==> config.mk <==
export PLATFORM = ihp-sg13g2
export DESIGN_NAME = multiplicand_sequencer_flat
export DESIGN_NICKNAME = d
export VERILOG_FILES = /design/src/rtl/multiplicand_sequencer_if.sv /design/src/rtl/multiplicand_sequencer.sv /design/src/flat_wrapper.sv
export SDC_FILE = /design/constraint.sdc
export NUM_CORES = 1
export LEC_CHECK = 0
export ABC_AREA = 1
export BUFFER_PORTS_ARGS = -buffer_cell sg13g2_buf_4
export CAP_MARGIN = 25
export CORE_ASPECT_RATIO = 0.8
export CORE_MARGIN = 22
export CORE_UTILIZATION = 30
export CTS_BUF_LIST = sg13g2_buf_16
export DETAILED_ROUTE_END_ITERATION = 10
export GPL_TIMING_DRIVEN = 0
export SYNTH_ARGS = -nofsm -noshare
export SYNTH_HDL_FRONTEND = slang
export SYNTH_SLANG_ARGS = --single-unit
==> constraint.sdc <==
create_clock -name clk -period 3.6 [get_ports clk]
set_input_delay 0.18 -clock clk [delete_from_list [all_inputs] [get_ports clk]]
set_output_delay 0.18 -clock clk [all_outputs]
set_load 0.005 [all_outputs]
==> src/rtl/multiplicand_sequencer_if.sv <==
// Multiplicand sequencer bus: order request, status and gates.
// Ports: start/order in; busy/done/digit, Main Control and tank gates out.
interface multiplicand_sequencer_if #(
  parameter int CW = 6
);
  logic          start;
  logic [4:0]    order;
  logic          busy;
  logic          done;
  logic [CW-1:0] digit;
  logic          g12;
  logic          g13;
  logic          c1;
  logic          c21;
  logic          g2_pos;
  logic          g2_neg;
  logic          g3_pos;
  logic          g6_pos;
  logic          g11_neg;
  logic          da_m;

  modport master (
    output start, order,
    input  busy, done, digit,
    input  g12, g13, c1, c21,
    input  g2_pos, g2_neg, g3_pos,
    input  g6_pos, g11_neg, da_m
  );

  modport slave (
    input  start, order,
    output busy, done, digit,
    output g12, g13, c1, c21,
    output g2_pos, g2_neg, g3_pos,
    output g6_pos, g11_neg, da_m
  );
endinterface

==> src/rtl/multiplicand_sequencer.sv <==
// Word-timed gate generator for the Multiplicand Tank and Main Control.
// Ports: clk, rst_n, bus (slave); step when MCAND_SINGLE_STEP_EN.
module multiplicand_sequencer #(
  parameter int WORD_LEN   = 36,
  parameter int MULT_WORDS = 17,
  parameter int CW         = 6
) (
  input  logic clk,
  input  logic rst_n,
`ifdef MCAND_SINGLE_STEP_EN
  input  logic step,
`endif
  multiplicand_sequencer_if.slave bus
);

  localparam int WW = $clog2(MULT_WORDS + 1);
  localparam logic [CW-1:0] LAST_D = CW'(WORD_LEN - 1);

`ifdef MCAND_SINGLE_STEP_EN
  typedef enum logic [2:0] {
    IDLE, STAGE1, STAGE2, EXEC, HOLD
  } state_t;
`else
  typedef enum logic [2:0] {
    IDLE, STAGE1, STAGE2, EXEC
  } state_t;
`endif

  state_t        st_q, st_n;
  logic [CW-1:0] digit_q, dig_n;
  logic [WW-1:0] word_q, word_n, lastw;
  logic [4:0]    ord_q, ord_n;
  logic          pend_q, pend_n;
  logic          wrap, accept;
  logic          sh_n, mu_n, o_n;
  logic          busy_n, done_n;
  logic          g12_n, g13_n;
  logic          c1_n, c21_n;
  logic          g2_n, g3_n, g6_n;
  logic          g11_n, da_n;
`ifdef MCAND_SINGLE_STEP_EN
  logic          step_q, step_n;
`endif

  always_comb begin
    wrap   = (digit_q == LAST_D);
    dig_n  = wrap ? '0 : digit_q + 1'b1;
    accept = bus.start && (st_q == IDLE)
             && !pend_q;
    ord_n  = accept ? bus.order : ord_q;
    sh_n   = ord_n inside {5'd28, 5'd12, 5'd30};
    mu_n   = ord_n inside {5'd31, 5'd22};
    o_n    = (ord_n == 5'd9);
    lastw  = mu_n ? WW'(MULT_WORDS - 1) : '0;
    st_n   = st_q;
    pend_n = pend_q || accept;
    word_n = word_q;
`ifdef MCAND_SINGLE_STEP_EN
    step_n = (st_q == HOLD) && !wrap
             && (step_q || step);
`endif
    if (wrap) begin
      unique case (st_q)
        IDLE: begin
          if (pend_q || accept) begin
            st_n   = STAGE1;
            pend_n = 1'b0;
          end
        end
        STAGE1: st_n = STAGE2;
        STAGE2: begin
          st_n   = EXEC;
          word_n = '0;
        end
        EXEC: begin
          if (word_q == lastw) begin
`ifdef MCAND_SINGLE_STEP_EN
            st_n = HOLD;
`else
            st_n = IDLE;
`endif
          end else begin
            word_n = word_q + 1'b1;
          end
        end
`ifdef MCAND_SINGLE_STEP_EN
        HOLD: if (step_q || step) st_n = IDLE;
`endif
        default: st_n = IDLE;
      endcase
    end
  end

  // Gates are decoded from the next-cycle state and digit so the
  // registered outputs line up with digit 0 of each word.
  always_comb begin
    busy_n = pend_n || (st_n != IDLE);
    g12_n  = (st_n == STAGE1);
    g13_n  = (st_n == STAGE2);
    c1_n   = 1'b0;
    c21_n  = 1'b0;
    g2_n   = 1'b0;
    g3_n   = 1'b0;
    g6_n   = 1'b0;
    da_n   = 1'b0;
    done_n = 1'b0;
    g11_n  = 1'b1;
    unique case (1'b1)
      (st_n == STAGE1): g11_n = 1'b0;
      (st_n == STAGE2): begin
        c1_n  = sh_n || mu_n;
        c21_n = o_n;
        g11_n = sh_n || mu_n || o_n;
      end
      (st_n == EXEC): begin
        c1_n   = sh_n || mu_n;
        c21_n  = o_n;
        g6_n   = sh_n;
        g3_n   = mu_n;
        g2_n   = mu_n && (word_n == '0)
                 && (dig_n != LAST_D);
        da_n   = mu_n && (word_n == '0)
                 && (dig_n == LAST_D);
        done_n = (word_n == lastw)
                 && (dig_n == LAST_D);
      end
      default: g11_n = 1'b1;
    endcase
  end

  always_ff @(posedge clk or negedge rst_n) begin
    if (!rst_n) begin
      st_q        <= IDLE;
      digit_q     <= '0;
      word_q      <= '0;
      ord_q       <= '0;
      pend_q      <= 1'b0;
`ifdef MCAND_SINGLE_STEP_EN
      step_q      <= 1'b0;
`endif
      bus.digit   <= '0;
      bus.busy    <= 1'b0;
      bus.done    <= 1'b0;
      bus.g12     <= 1'b0;
      bus.g13     <= 1'b0;
      bus.c1      <= 1'b0;
      bus.c21     <= 1'b0;
      bus.g2_pos  <= 1'b0;
      bus.g3_pos  <= 1'b0;
      bus.g6_pos  <= 1'b0;
      bus.g11_neg <= 1'b0;
      bus.da_m    <= 1'b0;
    end else begin
      st_q        <= st_n;
      digit_q     <= dig_n;
      word_q      <= word_n;
      ord_q       <= ord_n;
      pend_q      <= pend_n;
`ifdef MCAND_SINGLE_STEP_EN
      step_q      <= step_n;
`endif
      bus.digit   <= dig_n;
      bus.busy    <= busy_n;
      bus.done    <= done_n;
      bus.g12     <= g12_n;
      bus.g13     <= g13_n;
      bus.c1      <= c1_n;
      bus.c21     <= c21_n;
      bus.g2_pos  <= g2_n;
      bus.g3_pos  <= g3_n;
      bus.g6_pos  <= g6_n;
      bus.g11_neg <= g11_n;
      bus.da_m    <= da_n;
    end
  end

  assign bus.g2_neg = ~bus.g2_pos;

endmodule

==> src/flat_wrapper.sv <==
// flat-port wrapper written by rule: the top's interface ports become plain ports
module multiplicand_sequencer_flat 
#(
  parameter int WORD_LEN   = 36,
  parameter int MULT_WORDS = 17,
  parameter int CW         = 6
)
  (clk, rst_n, bus_start, bus_order, bus_busy, bus_done, bus_digit, bus_g12, bus_g13, bus_c1, bus_c21, bus_g2_pos, bus_g2_neg, bus_g3_pos, bus_g6_pos, bus_g11_neg, bus_da_m);
  multiplicand_sequencer_if #(.CW(CW)) bus_i ();
  input  logic clk;
  input  logic rst_n;
  input wire logic [$bits(bus_i.start)-1:0] bus_start;
  input wire logic [$bits(bus_i.order)-1:0] bus_order;
  output wire logic [$bits(bus_i.busy)-1:0] bus_busy;
  output wire logic [$bits(bus_i.done)-1:0] bus_done;
  output wire logic [$bits(bus_i.digit)-1:0] bus_digit;
  output wire logic [$bits(bus_i.g12)-1:0] bus_g12;
  output wire logic [$bits(bus_i.g13)-1:0] bus_g13;
  output wire logic [$bits(bus_i.c1)-1:0] bus_c1;
  output wire logic [$bits(bus_i.c21)-1:0] bus_c21;
  output wire logic [$bits(bus_i.g2_pos)-1:0] bus_g2_pos;
  output wire logic [$bits(bus_i.g2_neg)-1:0] bus_g2_neg;
  output wire logic [$bits(bus_i.g3_pos)-1:0] bus_g3_pos;
  output wire logic [$bits(bus_i.g6_pos)-1:0] bus_g6_pos;
  output wire logic [$bits(bus_i.g11_neg)-1:0] bus_g11_neg;
  output wire logic [$bits(bus_i.da_m)-1:0] bus_da_m;
  assign bus_i.start = bus_start;
  assign bus_i.order = bus_order;
  assign bus_busy = bus_i.busy;
  assign bus_done = bus_i.done;
  assign bus_digit = bus_i.digit;
  assign bus_g12 = bus_i.g12;
  assign bus_g13 = bus_i.g13;
  assign bus_c1 = bus_i.c1;
  assign bus_c21 = bus_i.c21;
  assign bus_g2_pos = bus_i.g2_pos;
  assign bus_g2_neg = bus_i.g2_neg;
  assign bus_g3_pos = bus_i.g3_pos;
  assign bus_g6_pos = bus_i.g6_pos;
  assign bus_g11_neg = bus_i.g11_neg;
  assign bus_da_m = bus_i.da_m;
  multiplicand_sequencer #(.WORD_LEN(WORD_LEN), .MULT_WORDS(MULT_WORDS), .CW(CW)) u_core (.clk(clk), .rst_n(rst_n), .bus(bus_i));
endmodule
==> ihp-sg13g2_excerpts/config.mk <==
# Excerpt of ihp-sg13g2/config.mk
# A value set with ?= is a default, which the design's own settings replace.
export DONT_USE_CELLS += \
sg13g2_lgcp_1 \
sg13g2_sighold \
sg13g2_slgcp_1 \
sg13g2_dfrbp_2
export MIN_ROUTING_LAYER    ?= Metal2
export MAX_ROUTING_LAYER    ?= Metal5
==> ihp-sg13g2_excerpts/tech.lef <==
# Excerpt of ihp-sg13g2/lef/sg13g2_tech.lef
LAYER Metal2
  TYPE ROUTING ;
  DIRECTION VERTICAL ;
  PITCH 0.48 ;
  WIDTH 0.20 ;
END Metal2
LAYER Metal3
  TYPE ROUTING ;
  DIRECTION HORIZONTAL ;
  PITCH 0.42 ;
  WIDTH 0.20 ;
END Metal3
LAYER Metal4
  TYPE ROUTING ;
  DIRECTION VERTICAL ;
  PITCH 0.48 ;
  WIDTH 0.20 ;
END Metal4
LAYER Metal5
  TYPE ROUTING ;
  DIRECTION HORIZONTAL ;
  PITCH 0.42 ;
  WIDTH 0.20 ;
END Metal5
# Excerpt of ihp-sg13g2/lef/sg13g2_stdcell.lef
SITE CoreSite
  CLASS CORE ;
  SIZE 0.48 BY 3.78 ;
END CoreSite
==> ihp-sg13g2_excerpts/setRC.tcl <==
# Excerpt of ihp-sg13g2/setRC.tcl
# Resistance in kohm and capacitance in pF, per um of wire. Final timing uses extracted values instead.
set_layer_rc -layer Metal2 -resistance 2.53519E-03 -capacitance 1.69121E-04
set_layer_rc -layer Metal3 -resistance 1.54329E-03 -capacitance 1.82832E-04
set_layer_rc -layer Metal4 -resistance 6.31424E-04 -capacitance 1.66454E-04
set_layer_rc -layer Metal5 -resistance 6.84051E-04 -capacitance 8.57431E-05
set_wire_rc -signal -resistance 2.07259E-03 -capacitance 1.73072E-04
set_wire_rc -clock -resistance 2.48603E-03 -capacitance 1.44812E-04
==> ihp-sg13g2_excerpts/cells.lib <==
/* Parts of the Liberty data used for synthesis and timing (excerpt, values as in the source). It
   holds, for a selection of cell families, the type with the most instances after synthesis of run
   1. It also covers part of the worst setup path after synthesis of run 1. Some of that path's arcs
   have their delay table, with only the index points near the path's slews and loads. Other cells,
   attributes and tables are omitted. */
/* ihp-sg13g2/lib/sg13g2_stdcell_typ_1p20V_25C.lib */
library (sg13g2_stdcell_typ_1p20V_25C) {
  delay_model : table_lookup;
  capacitive_load_unit (1,pf);
  leakage_power_unit : "1pW";
  time_unit : "1ns";
  voltage_unit : "1V";
  nom_temperature : 25;
  nom_voltage : 1.2;
  operating_conditions (sg13g2_stdcell_typ_1p20V_25C) {
    process : 1;
    temperature : 25;
    voltage : 1.2;
  }
  lu_table_template (TIMING_DELAY_7x7ds1) {
    variable_1 : input_net_transition;
    variable_2 : total_output_net_capacitance;
  }
  cell (sg13g2_dfrbpq_1) {
    area : 48.9888;
    cell_leakage_power : 510.516;
    pin (Q) {
      direction : "output";
      function : "IQ";
      timing () {
        related_pin : "CLK";
        timing_sense : non_unate;
        timing_type : rising_edge;
        cell_fall (TIMING_DELAY_7x7ds1) {
          index_1 ("0.0186, 0.0966");
          index_2 ("0.001, 0.0234");
          values ( \
            "0.154285, 0.209118", \
            "0.191894, 0.246853" \
          );
        }
      }
    }
    pin (CLK) {
      direction : "input";
      capacitance : 0.00276968;
    }
    pin (D) {
      direction : "input";
      capacitance : 0.00141962;
    }
    pin (RESET_B) {
      direction : "input";
      capacitance : 0.00508666;
    }
    ff (IQ,IQN) {
      clear : "RESET_B'";
      clocked_on : "CLK";
      next_state : "D";
    }
  }
  cell (sg13g2_inv_1) {
    area : 5.4432;
    cell_leakage_power : 63.0032;
    pin (Y) {
      direction : "output";
      function : "!(A)";
    }
    pin (A) {
      direction : "input";
      capacitance : 0.00286745;
    }
  }
  cell (sg13g2_nand2_1) {
    area : 7.2576;
    cell_leakage_power : 81.2456;
    pin (Y) {
      direction : "output";
      function : "!(A*B)";
      timing () {
        related_pin : "A";
        timing_sense : negative_unate;
        timing_type : combinational;
        cell_fall (TIMING_DELAY_7x7ds1) {
          index_1 ("0.0966, 0.174, 0.3294");
          index_2 ("0.001, 0.0234, 0.039");
          values ( \
            "0.0529312, 0.165599, 0.230177", \
            "0.0657727, 0.201198, 0.27019", \
            "0.083334, 0.257155, 0.338092" \
          );
        }
      }
    }
    pin (A) {
      direction : "input";
      capacitance : 0.00288593;
    }
    pin (B) {
      direction : "input";
      capacitance : 0.00297812;
    }
  }
  cell (sg13g2_nand3_1) {
    area : 9.072;
    pin (Y) {
      direction : "output";
      function : "!(A*B*C)";
      timing () {
        related_pin : "A";
        timing_sense : negative_unate;
        timing_type : combinational;
        cell_rise (TIMING_DELAY_7x7ds1) {
          index_1 ("0.0186, 0.0966");
          index_2 ("0.001, 0.0234");
          values ( \
            "0.0256186, 0.0893872", \
            "0.0492942, 0.132368" \
          );
        }
        cell_fall (TIMING_DELAY_7x7ds1) {
          index_1 ("0.0186, 0.0966, 0.174");
          index_2 ("0.001, 0.0234, 0.039");
          values ( \
            "0.0439296, 0.180243, 0.273306", \
            "0.0694206, 0.217081, 0.310674", \
            "0.0856332, 0.252329, 0.347774" \
          );
        }
      }
    }
    pin (A) {
      direction : "input";
      capacitance : 0.00287977;
    }
    pin (B) {
      direction : "input";
      capacitance : 0.00300949;
    }
    pin (C) {
      direction : "input";
      capacitance : 0.00297917;
    }
  }
  cell (sg13g2_nor2_2) {
    area : 10.8864;
    pin (Y) {
      direction : "output";
      function : "!(A+B)";
      timing () {
        related_pin : "A";
        timing_sense : negative_unate;
        timing_type : combinational;
        cell_rise (TIMING_DELAY_7x7ds1) {
          index_1 ("0.0186, 0.0966");
          index_2 ("0.001, 0.0234, 0.039");
          values ( \
            "0.0393946, 0.106203, 0.15156", \
            "0.0627281, 0.136898, 0.183051" \
          );
        }
      }
      timing () {
        related_pin : "B";
        timing_sense : negative_unate;
        timing_type : combinational;
        cell_rise (TIMING_DELAY_7x7ds1) {
          index_1 ("0.0966, 0.174");
          index_2 ("0.001, 0.0234");
          values ( \
            "0.0515849, 0.133242", \
            "0.062146, 0.161613" \
          );
        }
      }
    }
    pin (A) {
      direction : "input";
      capacitance : 0.00580332;
    }
    pin (B) {
      direction : "input";
      capacitance : 0.00560432;
    }
  }
}
# The excerpt's cells in the synthesized netlist of run 1
# synth_cells_by_type
cell	count	area_um2
nand2_1	33	239.5
dfrbpq_1	31	1518.7
inv_1	30	163.3
nand3_1	10	90.7
nor2_2	2	21.8
types not in the excerpt (20)	70	700.3
all cells	176	2734.2

# Slew, load and delay along the worst setup path after synthesis of run 1
# OpenSTA, ideal clock, no wires.
# synth_path_start
path_kind	register to register
launch_clk_at_ns	0.0000
# synth_path_arcs
cell	arc	edge_in_out	input_slew_ns	load_cap_pF	cell_delay_ns
dfrbpq_1	CLK->Q	rise->fall	0.0000	0.0176	0.1858
nor2_2	A->Y	fall->rise	0.0620	0.0117	0.0862
nand2_2	A->Y	rise->fall	0.0704	0.0054	0.0526
nor3_2	C->Y	fall->rise	0.0382	0.0178	0.1286
nand2_1	A->Y	rise->fall	0.1474	0.0055	0.0870
nand2_2	A->Y	fall->rise	0.0655	0.0098	0.0470
nor2b_2	B_N->Y	rise->rise	0.0387	0.0091	0.1122
nand2_2	B->Y	rise->fall	0.0577	0.0198	0.0891
nand2_2	A->Y	fall->rise	0.0724	0.0057	0.0417
nand2_2	A->Y	rise->fall	0.0324	0.0057	0.0421
nand3_1	A->Y	fall->rise	0.0321	0.0057	0.0438
nand2_2	A->Y	rise->fall	0.0512	0.0114	0.0612
nand2_2	A->Y	fall->rise	0.0557	0.0058	0.0375
nand3_1	A->Y	rise->fall	0.0344	0.0168	0.1467
nor2_2	B->Y	fall->rise	0.1602	0.0058	0.0810
nand3_1	A->Y	rise->fall	0.0662	0.0057	0.0895
nor2b_1	A->Y	fall->rise	0.0784	0.0014	0.0555
# synth_capture
t_arrival_ns	1.3877
required_ns	3.4767
setup_slack_ns	2.0891

==> run summary, run 1 <==
The initial standard-cell utilization of the core is 0.3086. The largest fanout on the critical path came out at 7. Dividing the detail-routed wire length by the instance count gives 21.01 um. The most frequent cell after synthesis is nand2_1. Relative to the synthesized area, the layout overhead comes to 29.73%. Summed over all cells, the static leakage comes to 353.7 nW.

The first global-routing pass estimated 7.423 mm of wire. The source-to-sink clock delay at the later pin of the worst-skew pair is 0.16 ns. The run finished with clean final reports. Summed over all nets, the switching power comes to 0.0001395 W. The minimum period implied by the final worst setup slack is 1.851 ns. The total number of clock tree sinks is 31. The remaining global-route overflow is 0. The I/O pin count came out at 26.

The setup path with the least slack is of type reg2reg. The share of the Yosys chip area taken by registers is 0.5554. The tree is rooted in a buf_16. The final number of hold-violating endpoints came out at 0. The H-tree depth is 3. The floorplan has 22 rows. For this design, the CTS-stage hold fixing added 0 buffers. The global placer's final weighted congestion is 0.4935. The pin count of the biggest net entering global routing came out at 9. The global router's overall resource usage is 0.03622. The signal on the critical path passes through inv_1 > nand2_2 > nor3_2 > nand2_1 > nand2_2 > nor2b_2 > nand2_2 > nand2_2 > nand2_2 > nand3_1 > nand2_2 > nand2_2 > nand3_1 > nor2_2 > nand3_1 > nor2b_1. 0 antenna diodes ended up in the layout. The clock skew after layout came out at 0.004443 ns.

The number of antenna violations at the first check in global routing is 0. The startpoint class of the critical path is a flip-flop. The max-fanout violation count is 0. The number of global-route vias before repair came out at 1278. The final critical-path share of the clock period is 0.5142. The placeable core area came out at 0.008862 mm^2. The internal portion of total power is 0.0008392 W. The clock passes through at most 2 buffers. The average footprint of a synthesized cell is 15.54 um^2. The required time of the critical path came out at 3.63 ns. The count of port buffers added during placement came out at 25. The final hold slack came out at 0.2111 ns. The most repeated library cell on the critical path is nand2_2. Of the total power, the share spent switching nets is 0.1425. The most common flop cell mapped by yosys is dfrbpq_1. The path class of the lowest-slack min-delay path is in2reg. The residual antenna-violating net count after detailed routing is 0. The net count of the finished layout is 225.

The netlist uses 25 different library cells. The number of nets in the synthesized netlist came out at 184. The TritonCTS clock tree is built. The number of remaining DRC errors came out at 0. The worst IR drop on VDD is 3.472 mV. The total CTS buffers came out at 9. The sum of Metal3 wire segment lengths after detailed routing came out at 2.349 mm. The count of filler cells inserted in the layout came out at 561. The share of post-route cells with drive strength above 1 came out at 0.2500. The delay of the slowest critical-path stage is 0.23 ns. The worst-margin pin slew is 0.3580 ns. The count of maximum capacitance violations came out at 0.

The summed instance area of the synthesized netlist came out at 0.002734 mm^2. Timing would allow up to 540.3 MHz. The number of warnings reported in the yosys synthesis log came out at 1. Detailed routing placed a total of 17 um of wire on Metal4. By count the netlist is led by nand2_1 (33), dfrbpq_1 (31), inv_1 (30), nor2_1 (15). STA classifies the critical path endpoint as a flip-flop. Summed over all layers, the routed wires come to 4.538 mm.

The critical-path cell with the highest stage delay is dfrbpq_1. The summed negative setup slack over all endpoints came out at 0 ns. The combinational group share of total power is 0.028. The synthesized design spends more area on one cell type than any other, namely dfrbpq_1.

The initial detailed-routing violation count came out at 33. The number of gates resized after CTS was 0. The part of the power in registers is 0.476. Data on the critical path arrives at its endpoint at 1.88 ns. Sorting the synthesized cells by area gives the leading types as dfrbpq_1 (56%), nand2_1 (8.8%), inv_1 (6.0%). In this run the power density over the cells is 276.0 mW/mm^2. The floorplan die height is 129.4 um. The die area is 0.01950 mm^2. The number of max-slew violations in the final report came to 0. The share of the synthesized area in the top cell type is 0.5554.

The max-slew headroom at the worst pin came out at 0.8572. The total setup violations reported at the end of the flow came out at 0. Synthesis inferred 31 register bits. The wire length on Metal2 came out at 2.171 mm. The final HPWL from detailed placement is 3.539 mm. The register clock-pin slew on the reported worst setup and hold paths is 0.02 ns. The detailed-routing iteration count for the pre-antenna-repair pass is 4. The ratio of routed vias to standard cells is 5.366. In the synthesized netlist, the number of instances is 176.

The share of total power dissipated in the clock network is 0.496. The floorplan step set the die width to 150.7 um. Setup repair after global routing left no endpoint under its margin. The total via count after detailed routing came out at 1159. For this floorplan the total number of well-tap instances is 0. Buffers added to address setup during post-CTS repair amount to 0.
-- registers in the layout, indices dropped and copies added, names as in the netlist, 3 cells and up --
signal / cells
u_core.bus.digit: 6
u_core.ord_q: 5
u_core.word_q: 5
u_core.st_q: 3
-- cells in the final DEF (no fill, tap or decap), types with 3 or more instances in the layout --
cell type and instances:
nand2_1 33, inv_1 31, dfrbpq_1 31, buf_4 25, nor2_1 15, nand2_2 10, nand3_1 10, a21oi_1 10
buf_16 9, buf_1 5, nand2b_1 4, nor3_1 4, nor2b_1 4, nand4_1 3, nor3_2 3, o21ai_1 3
-- metrics by stage --
stage	setup slack [ns]	cells	util	cell area (um^2)	power, W
after floorplan	2.089	176	-	2734	0.0004838
after global placement	1.803	201	0.3495	3097	0.0004945
after detailed placement	1.755	206	0.3536	3133	0.0004963
after CTS	1.740	216	0.4003	3547	0.0009865
after global routing	1.548	216	0.4003	3547	0.001001
final	1.749	216	0.4003	3547	0.0009791
-- routing by layer --
layer | GRT usage | share of wire
Metal5 | 0 | 0
Metal2 | 0.07812 | 0.48
Metal4 | 0 | 0.0037
Metal3 | 0.06770 | 0.52
-- worst max-delay path: cells and delay by family (launching register included) --
kind / cells / cell delay [ns]
buffers and inverters: 1 / 0.08
flip-flops: 1 / 0.23
AND/OR/NAND/NOR: 15 / 1.42
-- worst paths after layout --
kind	start	endpoint	slack (ns)	cells after the start
hold / removal	bus_order[3]	u_core.ord_q[3]	0.21	3
hold reg to reg	u_core.bus.digit[0]	u_core.bus.digit[1]	0.30	1
min in group asynchronous	rst_n	u_core.bus.g6_pos	0.37	2
max in group asynchronous	rst_n	u_core.bus.g11_neg	2.94	3
setup reg to reg	u_core.st_q[0]	u_core.bus.done	1.75	16
setup / recovery	u_core.st_q[0]	u_core.bus.done	1.75	16
-- area by class of cell --
type / count / area, um^2 / area share
Inverter: 31 / 170.6 / 0.04808
Clock buffer: 9 / 408.2 / 0.1151
Timing Repair Buffer: 30 / 399.2 / 0.1125
Multi-Input combinational cell: 113 / 1036 / 0.2921
Buffer: 1 / 9.072 / 0.002558
Clock inverter: 1 / 5.443 / 0.001535
Sequential cell: 31 / 1519 / 0.4281
-- logic make-up (layout without fill, tap and decap cells) --
group	Yosys count	after routing	synth area share
flops	31	31	0.5554
xor+xnor	4	4	0.02123
buf+inv	32	72	0.06570
simple gates	93	93	0.3013
compound gates	16	16	0.05638
-- power by group through the flow --
stage | registers [W] | logic [W] | clock network [W]
after global placement | 0.000468 | 0.0000260 | 0
final | 0.000466 | 0.0000274 | 0.000486
after detailed placement | 0.000469 | 0.0000276 | 0
after floorplan | 0.000469 | 0.0000152 | 0
after CTS | 0.000466 | 0.0000280 | 0.000493
after global routing | 0.000466 | 0.0000311 | 0.000504
No activity file was read; power rests on OpenSTA's default activity.
==> run 2, diff against run 1 <==
- ABC_AREA: 1 -> 0
- clock period: 3.6 -> 1.84 ns (I/O delays scaled with it)
==> run 2 against run 1 <==
Against the previous run:
- sequential cell count unchanged
- combinational power increased by 4%
- register-to-register slack got worse by 1.5 ns
- critical path type unchanged
- critical endpoint is now u_core.bus.busy
- largest power group unchanged
==> run summary, run 2 <==
The initial detailed-routing violation count came out at 49. The delay of the slowest critical-path stage came out at 0.23 ns. IR analysis of the VDD net gives a maximum drop of 26.77 mV.

In this run the number of H-tree levels came out at 3. The first-pass GRT wire length came out at 8.985 mm. The clock passes through at most 2 buffers.

The sum of Metal3 wire segment lengths after detailed routing is 2.575 mm. The flow ran to the end, and the final reports show no timing, DRC or antenna violations. The register cell area after layout is 0.001519 mm^2. The initial standard-cell utilization of the core came out at 0.3131. In this run, post-CTS hold repair placed 0 buffers.

In this run, placement finished with an instance count of 216. The total setup violations reported at the end of the flow is 0. At the end of routability-driven placement, the weighted congestion stood at 0.4802.

The count of filler cells inserted in the layout is 604. On the final layout, the worst clock skew is 0.006053 ns. The placeable core area is 0.009765 mm^2. The required time of the critical path is 1.85 ns. The register with the most flip-flops in the final layout is u_core.bus.digit.

The post-synthesis register bit count is 31. The average footprint of a synthesized cell is 16.89 um^2. The clock drives 31 sinks.

Derived from the worst setup path, the maximum achievable clock frequency is 612.1 MHz. The number of nets in the synthesized netlist came out at 189. The total CTS buffers is 9. The share of total power in the clock network came out at 0.508.

The source-to-sink clock delay at the later pin of the worst-skew pair is 0.16 ns. After detailed routing, no signal wire sits above Metal4. The final critical-path share of the clock period came out at 0.8879. The sort of element at the end of the critical path is a flip-flop. The internal portion of total power came out at 0.001608 W. The share of the synthesized area in the top cell type is 0.4968.

The largest fanout on the critical path came out at 8. The die width came out at 156.9 um. The number of global-route vias before repair is 1509. The library cell used most frequently in the layout, excluding fill and tap cells, is dfrbpq_1. The area of all placed cells without fillers is 0.003906 mm^2. The max-fanout violation count came out at 0. The start-to-end type of the worst setup path is reg2reg. Clock-pin slew was measured on the worst setup and hold paths at 0.02 ns. The non-filler instance count after layout is 226. The number of warnings reported in the yosys synthesis log is 1. The summed instance area of the synthesized netlist is 0.003057 mm^2. The switching power as a share of total power is 0.1345.

The top cell types in the final layout, fill and taps aside, are dfrbpq_1 (31), buf_4 (25), inv_1 (15). For this run, the leading register cell type out of synthesis is dfrbpq_1. The total wirelength of the detailed-routed design came out at 5.413 mm. The critical path goes through buf_16 > buf_1 > nor3_2 > and3_1 > buf_8 > mux2_2 > mux2_2 > a221oi_1. The final number of hold-violating endpoints was 0. Sorting the synthesized cells by area gives the leading types as dfrbpq_1 (50%), mux2_1 (3.6%), nand2_1 (3.3%). The share of post-route cells with drive strength above 1 is 0.1770. The combinational group share of total power came out at 0.015. In this run the clock root is driven by a buf_16. The number of remaining DRC errors came out at 0. The minimum period implied by the final worst setup slack is 1.634 ns. The register area share after synthesis is 0.4968. The global router's overall resource usage is 0.03900.

Among all cell types in the netlist, the one instantiated most often is dfrbpq_1. The switching power of the nets came out at 0.0002500 W. After global routing the overflow that remains totals 0. The min-delay analysis places its worst path in the category in2reg. The worst-margin pin slew came out at 0.3615 ns. The wire length on Metal2 is 2.779 mm. The multi-input combinational cell area is 0.001372 mm^2. The number of max-slew violations in the final report is 0. The most repeated library cell on the critical path is mux2_2.

The count of buffers added on input and output ports is 25. Data arrives at the worst endpoint at 1.64 ns. The number of tap cells inserted came out at 0.

The I/O pin count is 26. The Metal4 wire length is 57 um. The ratio of routed vias to standard cells is 6.310. The total via count after detailed routing came out at 1426. STA classifies the critical path startpoint as a flip-flop.

The detailed-routing iteration count for the pre-antenna-repair pass is 4. The HPWL after detailed placement is 4.244 mm. The power density over the cells came out at 475.7 mW/mm^2. The die area is 0.02107 mm^2. The number of library cell types mapped by synthesis came out at 30. The flip-flop count of the largest register, all copies and words added came out at 6. The placed instance area came out at 0.003493 mm^2.

The average detailed-routed wire length per instance came out at 23.95 um. The residual antenna-violating net count after detailed routing is 0. In the final layout, the registers with the most flip-flops are u_core.bus.digit (6), u_core.ord_q (5), u_core.word_q (5). The summed negative setup slack over all endpoints came out at 0 ns.

From bottom edge to top edge, the die measures 134.3 um. Summed over all instances, the cell type with the most area after synthesis is dfrbpq_1. Summed over all cells, the static leakage comes to 393.2 nW. The number of antenna diodes in the final layout is 0. Once the clock tree was built, the resizer swapped 0 gates to a different size. The area added between synthesis and finish is 27.77%.

Setup repair after global routing left no endpoint under its margin. After the last flow step, the layout net total stands at 235. The count of maximum capacitance violations is 0. The slowest stage of the critical path belongs to the cell mux2_2. The number of antenna violations at the first check in global routing is 0. The max-slew headroom at the worst pin is 0.8558. After clock tree synthesis, the setup repair step added 0 buffers. The part of the power in registers came out at 0.477. Entering global routing, the biggest net connects 9 pins. Sorting the synthesized cells by how often they occur yields dfrbpq_1 (31), inv_1 (14), nand2_1 (14), nor2_1 (11). TritonCTS built the clock tree. The number of placement rows is 23. Synthesis produced a netlist whose cell count is 181.
==> run 2: layout make-up <==
class                   count  area share
clock inverters             1    0.001393
inverters                  14     0.01951
flip-flops and latches     31      0.3888
repair buffers             35      0.1115
plain buffers               5     0.02322
clock buffers               9      0.1045
multi-input cells         131      0.3511
==> run 2: cell families after synthesis <==
family	after synthesis	synth area share
buffers and inverters	19	0.05460
multiplexers	8	0.04867
AO/OA/AOI/OAI	32	0.1092
flip-flops	31	0.4968
XOR/XNOR	4	0.01899
AND/OR/NAND/NOR	87	0.2718
==> run 2: path summary, 6_finish.rpt <==
kind | startpoint | end | slack, ns | cells after the start
setup / recovery | u_core.st_q[0] | u_core.bus.busy | 0.21 | 8
hold / removal | bus_order[0] | u_core.ord_q[0] | 0.14 | 3
setup reg to reg | u_core.st_q[0] | u_core.bus.busy | 0.21 | 8
hold reg to reg | u_core.bus.digit[0] | u_core.bus.digit[1] | 0.30 | 1
max in group asynchronous | rst_n | u_core.bus.digit[3] | 1.27 | 3
min in group asynchronous | rst_n | u_core.st_q[1] | 0.27 | 2
==> run 2: critical path, delay by kind of cell, from the launching register on <==
family	cells	cell delay, ns
multiplexers	2	0.44
buffers and inverters	3	0.33
AO/OA/AOI/OAI	1	0.17
flip-flops	1	0.19
AND/OR/NAND/NOR	2	0.34
==> run 2: per-stage QoR <==
stage / total power (W) / util / hold slack (ns) / worst slack [ns]
2_1_floorplan: 0.0008982 / - / 0.1890 / 0.5510
3_3_place_gp: 0.0009182 / 0.3502 / 0.2974 / 0.4106
3_5_place_dp: 0.0009214 / 0.3577 / 0.3003 / 0.2356
4_1_cts: 0.001876 / 0.4000 / 0.1248 / 0.2217
5_1_grt: 0.001900 / 0.4000 / 0.1363 / 0.1106
6_report: 0.001858 / 0.4000 / 0.1356 / 0.2063
==> run 2: power groups by stage <==
stage               Sequential [W]  Clock, W  Combinational [W]
CTS                       0.000886  0.000960          0.0000296
detailed placement        0.000892         0          0.0000295
finish                    0.000886  0.000944          0.0000284
global placement          0.000892         0          0.0000263
floorplan                 0.000893         0         0.00000562
global route              0.000886  0.000982          0.0000319
==> run 2: layer usage <==
| layer | vias up | GRT usage |
|---|---|---|
| Metal5 | - | 0 |
| Metal2 | 648 | 0.09381 |
| Metal4 | 0 | 0 |
| Metal1 | 758 | - |
| Metal3 | 20 | 0.06545 |
==> run 3, diff against run 2 <==
- CELL_PAD_IN_SITES_DETAIL_PLACEMENT: not set -> 2
- CELL_PAD_IN_SITES_GLOBAL_PLACEMENT: not set -> 2
- MAX_ROUTING_LAYER: not set -> Metal4
- PLACE_DENSITY_LB_ADDON: not set -> 0.1
- RECOVER_POWER: not set -> 100
==> run 3 against run 2 <==
Against the previous run:
- clock power grew 2.5%
- register-to-register slack lost 0.05 ns
- die area is the same
- non-clock buffer count is the same
- final cell count is the same
- sequential share of layout area is the same
- total power grew 1.4%
- cell area is the same
- worst hold slack gained 0.0022 ns
- critical path type unchanged
- largest power group unchanged
==> run summary, run 3 (same netlist as run 2, synthesis figures left out) <==
The total design power came out at 0.001884 W. The global placer's final weighted congestion is 0.5888. Leaving out fill and tap cells, the most frequent cell in the layout is dfrbpq_1. The ratio of routed vias to standard cells came out at 6.491.

The min-delay analysis places its worst path in the category in2reg. At the later pin of the worst-skew pair, clock insertion delay measures 0.16 ns. The residual antenna-violating net count after detailed routing is 0. The first global-routing pass estimated 11.38 mm of wire.

The total CTS buffers is 9. The flip-flop count of the largest register, all copies and words added is 6. Once the clock tree was built, the resizer swapped 0 gates to a different size. Tap insertion was completed with 0 tapcells. The area of all placed cells without fillers is 0.003906 mm^2. The placed instance area came out at 0.003493 mm^2. The worst IR drop on VDD came out at 5.502 mV. TritonCTS built the clock tree.

The number of global-route vias before repair is 1682. The die area came out at 0.02107 mm^2. Of the available clock period, the critical path in the final layout requires 0.9158. Setup repair after global routing left no endpoint under its margin.

The number of antenna violations at the first check in global routing came out at 0. The area added between synthesis and finish is 27.77%. The most repeated library cell on the critical path is mux2_2. The number of max-slew violations in the final report is 0. The total via count after detailed routing came out at 1467. Before antenna repair, the detailed router went through 4 iterations. The register clock-pin slew on the reported worst setup and hold paths came out at 0.02 ns. The number of buffers on the longest clock path is 2. After detailed routing, the number of remaining DRC violations is 0. The final HPWL from detailed placement is 5.503 mm. The post-placement worst setup slack is 0.1593 ns.

CTS saw 31 sinks. Data on the critical path arrives at its endpoint at 1.69 ns. The worst-margin pin slew came out at 0.4129 ns. Counting flops per register, the top entry is u_core.bus.digit. The cell at the root of the clock tree is buf_16. The clock skew after layout came out at 0.003730 ns.

The initial utilization of the core area, before any placement, comes to 0.3131. The total wirelength of the detailed-routed design is 7.249 mm. Data on the critical path is required at its endpoint by 1.84 ns. The count of port buffers added during placement came out at 25. Max-cap violations in this run came to 0. Measured along the x axis, the die boundary spans 156.9 um. After the first detailed-routing iteration, the DRC count stood at 38. The final layout net count is 235.

The share of post-route cells with drive strength above 1 came out at 0.09292. The H-tree was split into 3 levels. The final number of hold-violating endpoints is 0. The I/O pin count came out at 26. The fmax is 593.5 MHz. The total overflow left after global routing is 0.

The largest fanout on the critical path came out at 8. The buffers inserted during post-CTS setup optimization is 0. The global router's overall resource usage is 0.07048.

Headroom to the max-slew limit came out at 0.8353. The flow ran to the end, and the final reports show no timing, DRC or antenna violations. The placeable core area came out at 0.009765 mm^2. The library cells used most frequently in the layout, excluding fill and tap cells, are dfrbpq_1 (31), dlygate4sd2_1 (19), inv_1 (15).

The pin count of the biggest net entering global routing came out at 9. The number of placement rows came out at 23. The smallest setup slack after layout is 0.1550 ns. The share of the core filled with cells in the final layout came out at 0.4000. The total setup violations reported at the end of the flow is 0. Power spread over the standard cell area amounts to 482.3 mW/mm^2. The max-fanout violation count is 0. The critical-path cell with the highest stage delay is mux2_2. The minimum period implied by the final worst setup slack came out at 1.685 ns. By startpoint and endpoint, the worst setup path is classified as reg2reg. The number of hold buffers added after CTS was 0. The critical path goes through buf_16 > buf_1 > nor3_2 > and3_1 > buf_8 > mux2_2 > mux2_2 > a221oi_1. STA classifies the critical path endpoint as a flip-flop. The analysis attributes to cell leakage a power of 383.9 nW. The average detailed-routed wire length per instance came out at 32.08 um.

The summed negative setup slack over all endpoints is 0 ns. The floorplan die height came out at 134.3 um. The startpoint class of the critical path is a flip-flop. The largest registers in the layout are u_core.bus.digit (6), u_core.ord_q (5), u_core.word_q (5). The number of antenna cells inserted is 0. The delay of the slowest critical-path stage came out at 0.23 ns.
[run 3: through the flow]
step                      hold slack (ns)  cells
after floorplan                    0.1890    181
after global placement             0.2987    206
after detailed placement           0.2976    216
after CTS                          0.1230    226
after global routing               0.1258    226
final                              0.1378    226
[run 3: power breakdown]
part           switching [W]  internal (W)
Clock               0.000258      0.000710
Combinational      0.0000178     0.0000121
Sequential                 0      0.000886
Total               0.000276       0.00161
[run 3: path summary, 6_finish.rpt]
kind                                          start                  end  slack [ns]  depth (start not counted)
worst max register to register       u_core.st_q[0]        u_core.bus.c1        0.15                          8
worst min-delay path                   bus_order[3]      u_core.ord_q[3]        0.14                          2
worst max-delay path                 u_core.st_q[0]        u_core.bus.c1        0.15                          8
max in group asynchronous                     rst_n       u_core.bus.g13        0.86                          4
min in group asynchronous                     rst_n      u_core.ord_q[3]        0.40                          2
worst min register to register  u_core.bus.digit[1]  u_core.bus.digit[1]        0.30                          1
[run 3: layout make-up]
type | count | area (um^2)
multi-input combinational | 131 | 1372
clock inverter | 1 | 5.443
clock buffer | 9 | 408.2
timing repair buffer | 35 | 435.5
buffer | 5 | 90.72
sequential | 31 | 1519
inverter | 14 | 76.20
fill | 647 | 5859
[run 3: per-layer routing]
| layer | track usage | wire, um | up-vias |
|---|---|---|---|
| Metal2 | 0.1204 | 3757 | 702 |
| Metal1 | - | - | 763 |
| Metal3 | 0.08620 | 3473 | 2 |
| Metal5 | - | 0 | - |
| Metal4 | 0 | 18 | 0 |
[run 3: critical path, delay by kind of cell (launching register included)]
| kind | cells | cell delay, ns |
|---|---|---|
| and+or+nand+nor | 2 | 0.35 |
| buffers and inverters | 3 | 0.33 |
| DFF | 1 | 0.20 |
| muxes | 2 | 0.46 |
| AOI/OAI and AO/OA | 1 | 0.18 |
